## config.mk

```make
export PLATFORM = ihp-sg13g2
export DESIGN_NAME = pwm_capture
export DESIGN_NICKNAME = d
export VERILOG_FILES = /design/src/rtl/pwm_capture.sv
export SDC_FILE = /design/constraint.sdc
export NUM_CORES = 1
export LEC_CHECK = 0
export BUFFER_PORTS_ARGS = -buffer_cell sg13g2_buf_2
export CAP_MARGIN = 30
export CORE_MARGIN = 25
export CORE_UTILIZATION = 35
export CTS_BUF_LIST = sg13g2_buf_4 sg13g2_buf_8
export DETAILED_ROUTE_END_ITERATION = 8
export REMOVE_ABC_BUFFERS = 1
export SETUP_SLACK_MARGIN = 0.4
export SLEW_MARGIN = 20
export SYNTH_ARGS = -nofsm -noshare
export SYNTH_HDL_FRONTEND = slang
export SYNTH_SLANG_ARGS = --single-unit
```

## constraint.sdc

```tcl
create_clock -name clkin -period 1.5 [get_ports clkin]
set_input_delay 0.15 -clock clkin [delete_from_list [all_inputs] [get_ports clkin]]
set_output_delay 0.15 -clock clkin [all_outputs]
set_load 0.02 [all_outputs]
```

## src/rtl/pwm_capture.sv

```systemverilog
// PWM input capture: synchronises and deglitches pwm_in, then measures high time and period
// in clkin cycles, with a valid strobe per period and a timeout for a stuck or missing signal.
module pwm_capture #(
  parameter int unsigned CNT_W   = 16,
  parameter int unsigned FILT    = 2,
  parameter int unsigned TIMEOUT = 20000
) (
  input  logic             clkin,
  input  logic             rst,
  input  logic             pwm_in,
  output logic [CNT_W-1:0] high_cnt,
  output logic [CNT_W-1:0] period_cnt,
  output logic             valid,
  output logic             timeout,
  output logic             stuck_level
);

  localparam int unsigned      FiltW      = (FILT > 1) ? $clog2(FILT) : 1;
  localparam logic [FiltW-1:0] FiltLast   = FiltW'(FILT - 1);
  localparam logic [CNT_W-1:0] BlankLast  = CNT_W'(FILT + 1);
  localparam logic [CNT_W-1:0] TimeoutVal = CNT_W'(TIMEOUT);
  localparam logic [CNT_W-1:0] CntMax     = '1;
  localparam logic [CNT_W-1:0] CntOne     = CNT_W'(1);

  typedef enum logic [1:0] {StBlank, StWaitRise, StMeasHigh, StMeasLow} state_e;

  state_e state_q, state_d;

  logic             sync1_q, sync2_q;
  logic             filt_q, filt_d;
  logic [FiltW-1:0] fcnt_q, fcnt_d;
  logic             rise, fall, tmo_hit;

  logic [CNT_W-1:0] counter_q, counter_d, counter_inc;
  logic [CNT_W-1:0] hi_latch_q, hi_latch_d;
  logic [CNT_W-1:0] high_cnt_q, high_cnt_d;
  logic [CNT_W-1:0] period_cnt_q, period_cnt_d;
  logic             valid_q, valid_d;
  logic             timeout_q, timeout_d;
  logic             stuck_q, stuck_d;

  // Input path: two-flop synchroniser followed by the persistence filter.
  always_ff @(posedge clkin) begin
    if (rst) begin
      sync1_q <= 1'b0;
      sync2_q <= 1'b0;
      filt_q  <= 1'b0;
      fcnt_q  <= '0;
    end else begin
      sync1_q <= pwm_in;
      sync2_q <= sync1_q;
      filt_q  <= filt_d;
      fcnt_q  <= fcnt_d;
    end
  end

  // Any sample agreeing with the filtered level restarts the persistence count.
  always_comb begin
    filt_d = filt_q;
    fcnt_d = '0;
    if (sync2_q != filt_q) begin
      if (fcnt_q == FiltLast) begin
        filt_d = ~filt_q;
      end else begin
        fcnt_d = fcnt_q + 1'b1;
      end
    end
  end

  assign rise = filt_d & ~filt_q;
  assign fall = ~filt_d & filt_q;

  // Edges take precedence over a timeout landing in the same cycle.
  assign tmo_hit     = ~timeout_q & ~(rise | fall) & (counter_q >= TimeoutVal);
  assign counter_inc = (counter_q == CntMax) ? counter_q : counter_q + CntOne;

  always_ff @(posedge clkin) begin
    if (rst) begin
      state_q <= StBlank;
    end else begin
      state_q <= state_d;
    end
  end

  always_comb begin
    state_d = state_q;
    unique case (state_q)
      StBlank: begin
        if (counter_q == BlankLast) state_d = StWaitRise;
      end
      StWaitRise: begin
        if (rise) state_d = StMeasHigh;
      end
      StMeasHigh: begin
        if (fall)         state_d = StMeasLow;
        else if (tmo_hit) state_d = StWaitRise;
      end
      StMeasLow: begin
        if (rise)         state_d = StMeasHigh;
        else if (tmo_hit) state_d = StWaitRise;
      end
      default: state_d = StBlank;
    endcase
  end

  always_comb begin
    counter_d    = counter_inc;
    hi_latch_d   = hi_latch_q;
    high_cnt_d   = high_cnt_q;
    period_cnt_d = period_cnt_q;
    valid_d      = 1'b0;
    timeout_d    = timeout_q;
    stuck_d      = stuck_q;
    unique case (state_q)
      StBlank: begin
        counter_d = (counter_q == BlankLast) ? '0 : counter_inc;
      end
      StWaitRise: begin
        if (rise) begin
          counter_d = CntOne;
        end else if (tmo_hit) begin
          timeout_d = 1'b1;
          stuck_d   = filt_q;
          counter_d = '0;
        end
      end
      StMeasHigh: begin
        if (fall) begin
          hi_latch_d = counter_q;
        end else if (tmo_hit) begin
          timeout_d = 1'b1;
          stuck_d   = filt_q;
          counter_d = '0;
        end
      end
      StMeasLow: begin
        if (rise) begin
          high_cnt_d   = hi_latch_q;
          period_cnt_d = counter_q;
          valid_d      = 1'b1;
          timeout_d    = 1'b0;
          counter_d    = CntOne;
        end else if (tmo_hit) begin
          timeout_d = 1'b1;
          stuck_d   = filt_q;
          counter_d = '0;
        end
      end
      default: counter_d = '0;
    endcase
  end

  always_ff @(posedge clkin) begin
    if (rst) begin
      counter_q    <= '0;
      hi_latch_q   <= '0;
      high_cnt_q   <= '0;
      period_cnt_q <= '0;
      valid_q      <= 1'b0;
      timeout_q    <= 1'b0;
      stuck_q      <= 1'b0;
    end else begin
      counter_q    <= counter_d;
      hi_latch_q   <= hi_latch_d;
      high_cnt_q   <= high_cnt_d;
      period_cnt_q <= period_cnt_d;
      valid_q      <= valid_d;
      timeout_q    <= timeout_d;
      stuck_q      <= stuck_d;
    end
  end

  assign high_cnt    = high_cnt_q;
  assign period_cnt  = period_cnt_q;
  assign valid       = valid_q;
  assign timeout     = timeout_q;
  assign stuck_level = stuck_q;

endmodule

```

# Yosys cells after proc, flatten, opt, wreduce, memory -nomap -nowiden

Index checks and enable logic that the tools add are counted.

Memories kept: 0
ROM bits: 0
Register bits after elaboration: 73
Word-level logic and storage cells: 72
Output and inout port bits: 35
Input bits: 3
Bits in latches: 0
RAM bits: 0

Reductions and logical operators: 11
Bitwise logic cells: 11
Mux-type cells: 24
Div/mod/pow operators: 0
Multiply operators: 0
Equality and inequality tests: 11
Shift-type cells: 0
Add/subtract/negate cells: 2
$lt $le $gt $ge: 1

Operator list:

| cell                                                                     | count |
|---|---|
| 16-bit 2-to-1 mux                                                        | 5 |
| 16-bit one-hot mux with 3 select lines                                   | 1 |
| 16-bit by 1-bit adder with 16-bit output (second input constant)         | 1 |
| 16-bit == test (second input constant)                                   | 1 |
| 16-bit by 2-bit == test with 1-bit output (second input constant)        | 1 |
| 16-bit by 15-bit >= comparator with 1-bit output (second input constant) | 1 |
| 1-bit 2-to-1 mux                                                         | 10 |
| 2-bit 2-to-1 mux                                                         | 5 |
| 2-bit inequality test (second input constant)                            | 5 |
| 2-bit one-hot mux with 4 select lines                                    | 1 |
| 1-bit NOT                                                                | 6 |
| 2-bit AND reduction                                                      | 3 |
| 3-bit AND reduction                                                      | 2 |
| 1-bit AND                                                                | 4 |
| 2-bit == test (second input constant)                                    | 2 |
| 2-bit OR reduction                                                       | 2 |
| 1-bit one-hot mux with 3 select lines                                    | 1 |
| 3-bit nonzero test                                                       | 1 |
| 3-bit OR reduction                                                       | 1 |
| 2-bit by 1-bit == test with 1-bit output (second input constant)         | 1 |
| 2-bit logical NOT                                                        | 1 |
| 1-bit one-hot mux with 2 select lines                                    | 1 |
| 2-bit nonzero test                                                       | 1 |
| 1-bit adder (second input constant)                                      | 1 |
| 2 further kinds                                                          | 2 |

# Longest topological paths before layout

Gate-level depths: netlist of the first run.

Depth in word-level cells: 12
Mapped depth: 6

# Worst setup path after synthesis of the first run

No wires, ideal clock.

Kind: register to register
Start point: reg counter_q[12]
End point: reg counter_q[13]
Required time: 1.362 ns
Arrival: 0.984 ns
Setup slack: 0.377 ns
Cell stages (with the launch flop): 6
Clock period less this slack: 1.123 ns
Path buffers: 1
Cell sequence: dfrbpq_1 nand4_1 nor4_2 nand4_1 buf_4 a221oi_1

Longest elaborated chain between the ends: 5
Elaborated cells on any way between the ends: 11
Those cells by class: 1 x add/sub; 1 x order compare; 2 x eq/ne; 6 x mux; 1 x bitwise

Ends and longest elaborated chain:

| element                                                          | line          | source |
|---|---|---|
| start, declared                                                  | 34            | `logic [CNT_W-1:0] counter_q, counter_d, counter_inc;` |
| start signal, assigned                                           | 163           | `counter_q <= counter_d;` |
| 16-bit by 1-bit adder with 16-bit output (tied with other cells) | 75            | `assign counter_inc = (counter_q == CntMax) ? counter_q : counter_q + CntOne;` |
| 16-bit 2-to-1 mux / 1-bit AND (equally long branches)            | 75, 74        |  |
| 16-bit 2-to-1 mux                                                | 121, 130, 143 |  |
| 16-bit 2-to-1 mux, on equally long branches                      | 128, 119      |  |
| 16-bit one-hot mux with 3 select lines *                         | 114           | `unique case (state_q)` |

Every way passes the cells marked *; elsewhere a longest branch is shown, timed or not.
A chain may end at the register's enable or synchronous reset.

# Final worst setup path of the first run

Start point: reg counter_q[5]
End point: reg counter_q[4]

Longest elaborated chain between the ends: 5
Elaborated cells on any way between the ends: 10
Those cells by class: 1 x order compare; 2 x eq/ne; 6 x mux; 1 x bitwise

Ends and longest elaborated chain:

| element                                                                                   | line |
|---|---|
| 16-bit by 15-bit >= comparator with 1-bit output / 16-bit == test (equally long branches) | 74, 75 |
| 1-bit AND / 16-bit 2-to-1 mux (equally long branches)                                     | 74, 75 |
| 16-bit 2-to-1 mux                                                                         | 121, 130, 143 |
| 16-bit 2-to-1 mux, on equally long branches                                               | 128, 119 |
| 16-bit one-hot mux with 3 select lines *                                                  | 114 |

Marked as above.

==> results.cfg, run 1 <==
[sta]
max_freq_mhz = 805.0
hold_ws_ps = 258.8
post-route-period-util_pct = 82.82
rsz0062_at_grt = true
slew_violations = 0
slew_headroom_pct = 91.46
layout_min_cycle_time_ps = 1242
drv_fanout = 1
fin_tns_setup_ps = 0
setup_viol = 0
finalWorstSetupSlack_ps = 257.7
worst_pin_slew_ps = 214.2
clock_skew_ps = 3.211
hold_violations = 0

[worst_setup_path]
reg2reg_slack_ps = 260
crit_chain = nand4_1, buf_2, nor4_2, nand4_1, buf_2, buf_1, a221oi_1
crit_path_max_incr_delay_ps = 200
path_buf_inv = 3
worstSetupStartpointType = register
worstSetupEndpointType = register
cp_data_required_time_ps = 1690
r2r-end = counter_q[4]$_SDFF_PP0_
r2r_cells = 7
slowest_stage = dfrbpq_2
crit_start = counter_q[5]$_SDFF_PP0_
crit_family = simple AND/OR/NAND/NOR gates
worstReg2RegStart = counter_q[5]$_SDFF_PP0_
critPathKind = register to register
worstPathMaxFanout = 4
crit_arrival_ps = 1430

[cts]
cts_buffers = 17
cts_buffer_depth = 2
path_clk_slew_ps = 40
cts.htree.levels = 4
clock_latency_ps = 330
cts_sinks = 73
clk_root_buffer_cell = buf_4
cts_tree = built

[worst_hold_path]
hold_path_end = sync2_q$_SDFF_PP0_
hp-class = register to register
hp-start = sync1_q$_SDFF_PP0_
hold_path_depth = 1

[placement]
place_congestion = 0.4886
portBuffers = 37
post-place-ws_ps = 90.63
hpwl_mm = 8.363
place_area_um2 = 7065
dp_cells = 477

[global_route]
grt.busiest_layer = Metal2
gr-total-overflow = 0
grt_max_degree = 17
antenna_found_initial = 0
grt_pass1_vias = 2922
grtUsagemetal4_pct = 0.04020
grt_util_metal2_pct = 11.55
grt_pass1_wl_mm = 17.97
grt_usage_pct = 4.724
metal3_usage_pct = 7.722

[final_layout]
final_core_utilization_pct = 47.67
synthToLayoutAreaGrowth_pct = 31.31
antennaDiodeCount = 0
drive_gt1_share_pct = 21.83
layout.nets = 543
fin_area_um2 = 8058
final-instance-count-excl-fill = 545

[route]
drt_iter0_markers = 135
drtAntennaViolNets = 0
drc = 0
viasPerCell = 5.345
wirelength_mm = 11.65
first_pass_iters = 4
vias = 2913
avgRoutedWirePerCell_um = 21.38

[floorplan]
dieArea_um2 = 33270
row_count = 34
die-width_um = 182.4
core-area_um2 = 16900
num_io_pins = 38
fp.dieH_um = 182.4
well_tap_count = 0
initial_core_util_pct = 36.30

[synthesis]
ys_seq_area_share_pct = 58.28
synth_common_cells = nand2_1, dfrbpq_1, a21oi_1
synth_cell_types = 28
synth.largest_area_cell = dfrbpq_1
syn_avg_cell_area_um2 = 17.24
synth_top_area_share_pct = 58.28
yosys-top-cells-area = dfrbpq_1, nand2_1, a21oi_1, a221oi_1, buf_1
yosysWarnings = 1
synthCells = 356
yosysMostFrequentCell = nand2_1
syn_area_um2 = 6136
synth_seq_cells = 73
yosys_most_used_dff = dfrbpq_1

[power]
fin_total_pwr_mw = 4.082
power_density_nw_per_um2 = 506.6
p_leak_nw = 583.9
ir_drop_mv = 12.89

[run]
drv_cap = 0

[status]
status = complete, but fails checks
failed_checks = fanout limit
[state kept, by name, summed over array words and instances, names as in the netlist]
name	flops
counter_q	16
hi_latch_q	16
high_cnt	16
period_cnt	16
state_q	2
fcnt_q	1
filt_q	1
stuck_level	1
sync1_q	1
sync2_q	1
timeout	1
valid	1
[power breakdown]
part           internal [mW]  switching (mW)
clock                  0.817           0.527
sequential              2.65         0.00398
combinational         0.0251          0.0596
total                   3.49           0.590
[worst register-to-register path, stage by stage (launching register included)]
cell	delay (ps)
dfrbpq_2	200
nand4_1	100
buf_2	120
nor4_2	170
nand4_1	170
buf_2	130
buf_1	80
a221oi_1	130
[cell usage in the layout (no fill, tap or decap), drive strengths merged, types with 8 or more instances in the layout]
| master | synthesis | layout |
|---|---|---|
| tiehi | 1 | 73 |
| nand2 | 101 | 101 |
| nand4 | 8 | 8 |
| dfrbpq | 73 | 73 |
| nor4 | 8 | 8 |
| buf | 27 | 135 |
| a21oi | 54 | 54 |
| nor3 | 11 | 11 |
| inv | 8 | 15 |
| xnor2 | 8 | 8 |
| a221oi | 12 | 12 |
[layout make-up]
cell class	instances	area, um2
fill	1035	8845
sequential	73	3609
multi-input combinational	247	2379
timing repair buffer	120	1065
tie	73	529.8
clock buffer	17	391.9
inverter	8	45.36
clock inverter	7	38.10
[cells by family after synthesis]
group	count (synthesis)	share of synthesized area [%]
AOI/OAI and AO/OA	72	11.80
xor gates and xnor gates	11	2.602
buffers and inverters	35	4.317
DFF	73	58.28
muxes	2	0.5914
other	1	0.1183
and+or+nand+nor	162	22.29
[worst max path at each step]
| stage | cells past startpoint | end | slack, ps |
|---|---|---|---|
| after floorplan | 4 | counter_q[13]$_SDFF_PP0_ | 40 |
| final | 7 | counter_q[4]$_SDFF_PP0_ | 260 |
| after global routing | 7 | counter_q[7]$_SDFF_PP0_ | 230 |
| after detailed placement | 5 | counter_q[13]$_SDFF_PP0_ | 90 |
| after CTS | 6 | counter_q[13]$_SDFF_PP0_ | 310 |
| after global placement | 5 | counter_q[1]$_SDFF_PP0_ | 180 |
[per-layer routing]
metal | wire length (um) | part of all wire [%]
Metal5 | 0 | 0
Metal4 | 272 | 2.3
Metal3 | 5133 | 44
Metal2 | 6247 | 54
[timing repair]
| item | in CTS | in global routing |
|---|---|---|
| gates resized for setup | 27 | 30 |
| endpoints found under the setup margin | 39 | 58 |
| hold buffers | 2 | 0 |
| setup buffers | 27 | 15 |
| hold endpoints to repair | 6 | 0 |
| pin swaps | 11 | 12 |
No activity file was read; power rests on OpenSTA's default activity.
==> run 2: changes to the inputs <==
- clock period: 1.5 -> 1.05 ns (I/O delays scaled with it)
==> run 2 against run 1 <==
Net effect:
- the run ends with fanout limit, setup timing unresolved
- critical path type unchanged
- cell count rose by 11%
- critical path depth is 1 lower
- register-to-register slack worse by 460 ps
- sequential power up 43%
- largest power group unchanged
- combinational power is 70% higher
- critical endpoint is now counter_q[10]$_SDFF_PP0_
- hold slack worse by 200 ps
==> results.cfg, run 2 (synthesis gave the netlist of run 1 again) <==
[status]
status = complete, but fails checks
failed_checks = fanout limit, setup timing

[worst_hold_path]
hold_path_depth = 4
hp-class = primary input to register
hp-start = rst

[cts]
cts_buffer_depth = 2
path_clk_slew_ps = 30
cts.htree.levels = 4
clock_latency_ps = 330
clk_root_buffer_cell = buf_4
cts_sinks = 73
cts_buffers = 17
cts_tree = built

[worst_setup_path]
critPathKind = register to register
cp_data_required_time_ps = 1230
r2r_cells = 6
crit_arrival_ps = 1430
crit_start = counter_q[6]$_SDFF_PP0_
worstSetupEndpointType = register
worstReg2RegStart = counter_q[6]$_SDFF_PP0_
worstSetupStartpointType = register
reg2reg_slack_ps = -200
worstPathMaxFanout = 6
r2r-end = counter_q[10]$_SDFF_PP0_
setup.worst_path.end = counter_q[10]$_SDFF_PP0_

[floorplan]
num_io_pins = 38
well_tap_count = 0
fp.dieH_um = 182.4
row_count = 34
dieArea_um2 = 33270
die-width_um = 182.4
initial_core_util_pct = 36.30
core-area_um2 = 16900

[route]
drc = 0
viasPerCell = 5.182
route.metal4.wl_um = 292
avgRoutedWirePerCell_um = 22.46
first_pass_iters = 5
wl_metal2_mm = 7.860
drt_iter0_markers = 148
wirelength_mm = 13.54
vias = 3125
wl_metal3_mm = 5.378
drtAntennaViolNets = 0

[run]
drv_cap = 0

[final_layout]
synthToLayoutAreaGrowth_pct = 67.27
final_common_cell = buf_1
nFillCells = 874
final_core_utilization_pct = 60.72
antennaDiodeCount = 0
drive_gt1_share_pct = 47.93
layout.nets = 601
final-instance-count-excl-fill = 603
layout_common_cells = buf_1, tiehi, nand2_2, buf_8, a21oi_2

[sta]
max_freq_mhz = 798.0
worst_pin_slew_ps = 254.8
layout_min_cycle_time_ps = 1253
drv_fanout = 1
slew_headroom_pct = 89.84
post-route-period-util_pct = 119.3
clock_skew_ps = 3.860
finalWorstSetupSlack_ps = -203.1
rsz0062_at_grt = true
setup_viol = 18
slew_violations = 0
hold_violations = 0

[power]
power_density_nw_per_um2 = 572.4
ir_drop_mv = 6.965
p_leak_nw = 504.4

[global_route]
gr-total-overflow = 0
grt_usage_pct = 5.680
grt_max_degree = 17
grt_pass1_wl_mm = 21.69
grt_pass1_vias = 3380
antenna_found_initial = 0

[placement]
post-place-ws_ps = -193.0
hpwl_mm = 9.359
dp_cells = 524
portBuffers = 37
place_congestion = 0.4939
run 2: metrics by stage:
step	hold slack, ps	power (mW)	instance area [um2]	setup TNS, ps
after CTS	50.50	5.895	9892	-1517
after detailed placement	254.6	3.938	7561	-2313
after floorplan	157.7	3.884	6437	-14150
after global placement	249.3	3.935	7561	-942.7
final	57.70	5.875	10260	-2141
after global routing	88.41	6.041	10260	-3724
run 2: metal layers:
layer	vias to the layer above	global-route usage [%]	part of all wire, %
Metal1	1693	-	-
Metal2	1385	14.94	58
Metal3	45	8.396	40
Metal4	2	0.1474	2.2
Metal5	-	0	0.081
run 2: where the power goes:
group	internal, mW	switching (mW)	total [mW]
registers	3.79	0.00605	3.79
clock network	1.17	0.770	1.94
logic	0.0400	0.104	0.144
total	4.99	0.880	5.88
run 2: area by class of cell:
cell class | count | area, um2 | share of cell area, %
Tie cell | 73 | 529.8 | 5.162
Inverter | 8 | 43.55 | 0.4243
Clock buffer | 17 | 391.9 | 3.818
Timing Repair Buffer | 178 | 2689 | 26.20
Sequential cell | 73 | 3658 | 35.64
Clock inverter | 7 | 38.10 | 0.3712
Multi-Input combinational cell | 247 | 2914 | 28.39
run 2: critical path, stage by stage, from the launching register on:
cell and delay (ps):
dfrbpq_2 200, nand4_1 110, buf_2 110, nor4_2 170, nand4_1 190, buf_2 160
a221oi_1 160
run 2: timing repair:
action,4_1_cts,5_1_grt
setup buffers,42,12
endpoints found under the hold margin,1,0
setup endpoints to repair,104,104
resized for setup,234,39
pin swaps,63,28
hold buffers,1,0
run 2: worst min path at each step:
stage	endpoint
after floorplan	filt_q$_SDFF_PP0_
after CTS	state_q[1]$_SDFFE_PP0P_
after detailed placement	sync2_q$_SDFF_PP0_
after global placement	sync2_q$_SDFF_PP0_
final	state_q[1]$_SDFFE_PP0P_
after global routing	state_q[1]$_SDFFE_PP0P_
==> run 3: changes to the inputs <==
- CORE_MARGIN: 25 -> 18
- CORE_UTILIZATION: 35 -> 40
==> run 3 against run 2 <==
Net effect:
- die area down 23%
- maximum frequency up 4.9%
- power down 0.30%
- highest routed layer is now Metal4
- the flow still finishes with violations (fanout limit, setup timing)
- first-iteration DRC count up 19%
- clock-buffer cell count unchanged
- hold slack worse by 16 ps
- non-clock buffer count up 16
- setup slack better by 58 ps
- global-route usage up 1.5 points
- clock skew about the same
- via count up 3.5%
- clock power about the same
- largest power group unchanged
==> results.cfg, run 3 (synthesis gave the netlist of run 1 again) <==
[placement]
hpwl_mm = 8.601
place_area_um2 = 7571
post-place-ws_ps = -100.7
place_congestion = 0.4566
portBuffers = 37
dp_cells = 527

[route]
avgRoutedWirePerCell_um = 21.62
drt_iter0_markers = 176
vias = 3235
wirelength_mm = 13.38
drc = 0
first_pass_iters = 4
viasPerCell = 5.226
drtAntennaViolNets = 0

[sta]
finalWorstSetupSlack_ps = -144.9
hold_violations = 0
slew_headroom_pct = 90.47
max_freq_mhz = 836.9
worst_pin_slew_ps = 238.9
layout_min_cycle_time_ps = 1195
rsz0062_at_grt = true
clock_skew_ps = 3.976
fin_tns_setup_ps = -1367
slew_violations = 0
drv_fanout = 1
setup_viol = 19
post-route-period-util_pct = 113.8

[cts]
cts_buffers = 17
clock_latency_ps = 330
cts.htree.levels = 4
cts_buffer_depth = 2
cts_tree = built
clk_root_buffer_cell = buf_4
path_clk_slew_ps = 30
cts_sinks = 73

[final_layout]
layout.nets = 617
final-instance-count-excl-fill = 619
antennaDiodeCount = 0
synthToLayoutAreaGrowth_pct = 66.76
fin_area_um2 = 10230
layout_common_cells = buf_1, tiehi, nand2_2, buf_8, a21oi_2
final_common_cell = buf_1
drive_gt1_share_pct = 47.82

[global_route]
gr-total-overflow = 0
grt_pass1_vias = 3375
grt_util_metal2_pct = 19.92
grtUsagemetal4_pct = 0
grt.busiest_layer = Metal2
antenna_found_initial = 0
metal3_usage_pct = 10.17
grt_max_degree = 17
grt_usage_pct = 7.220
grt_pass1_wl_mm = 21.26

[power]
power_density_nw_per_um2 = 572.4
ir_drop_mv = 11.47
fin_total_pwr_mw = 5.857
p_leak_nw = 386.0

[floorplan]
die-width_um = 159.9
row_count = 32
core-area_um2 = 14920
num_io_pins = 38
initial_core_util_pct = 41.12
fp.dieH_um = 159.9
well_tap_count = 0
dieArea_um2 = 25550

[worst_setup_path]
worstSetupStartpointType = register
worstSetupEndpointType = register
worstPathMaxFanout = 5
crit_arrival_ps = 1370
cp_data_required_time_ps = 1230
critPathKind = register to register

[worst_hold_path]
hp-class = primary input to register

[status]
failed_checks = fanout limit, setup timing
status = complete, but fails checks

[run]
drv_cap = 0
[run 3: cell count changes in the layout (fill, tap and decap cells not counted), sizes merged]
cell,delta
dlygate4sd3,+1
buf,+15
[run 3: final timing paths]
| check | startpoint | to | slack, ps | depth (start not counted) |
|---|---|---|---|---|
| setup reg to reg | counter_q[3]$_SDFF_PP0_ | counter_q[9]$_SDFF_PP0_ | -140 | 6 |
| hold reg to reg | sync1_q$_SDFF_PP0_ | sync2_q$_SDFF_PP0_ | 260 | 1 |
| setup / recovery | counter_q[3]$_SDFF_PP0_ | counter_q[9]$_SDFF_PP0_ | -140 | 6 |
| hold / removal | rst | sync1_q$_SDFF_PP0_ | 40 | 3 |
[run 3: where the power goes]
part,switching (mW),internal [mW]
Clock,0.739,1.17
Combinational,0.108,0.0503
Sequential,0.00491,3.79
Total,0.852,5.01
[run 3: repair_timing]
item                       4_1_cts  5_1_grt
hold endpoints to repair         3        0
setup endpoints to repair      104      104
gates resized for setup        237       40
hold buffers                     2        0
pin swaps                      102       37
setup buffers                   47       19
[run 3: critical path, stage by stage (launching register included)]
cell      delay (ps)
dfrbpq_1         190
nand4_1          130
buf_4            110
buf_1            140
nor3_1           180
xnor2_1          110
a221oi_1         180
[run 3: layer usage]
metal / share of wire (%) / wire, um
Metal5: 0 / 0
Metal3: 38 / 5084
Metal2: 60 / 8000
Metal4: 2.2 / 299
[run 3: stage by stage]
| stage | utilization, % | hold WS (ps) |
|---|---|---|
| CTS | 66.05 | 35.12 |
| global route | 68.58 | 44.38 |
| floorplan | - | 157.7 |
| detailed placement | 50.74 | 256.3 |
| finish | 68.58 | 41.99 |
| global placement | 50.74 | 251.6 |
[run 3: cell type report]
type | instances | area, um2
multi-input cells | 247 | 2945
flip-flops and latches | 73 | 3663
fillers | 682 | 4688
inverters | 8 | 45.36
repair buffers | 194 | 2620
clock inverters | 7 | 38.10
clock buffers | 17 | 391.9
tie cells | 73 | 529.8
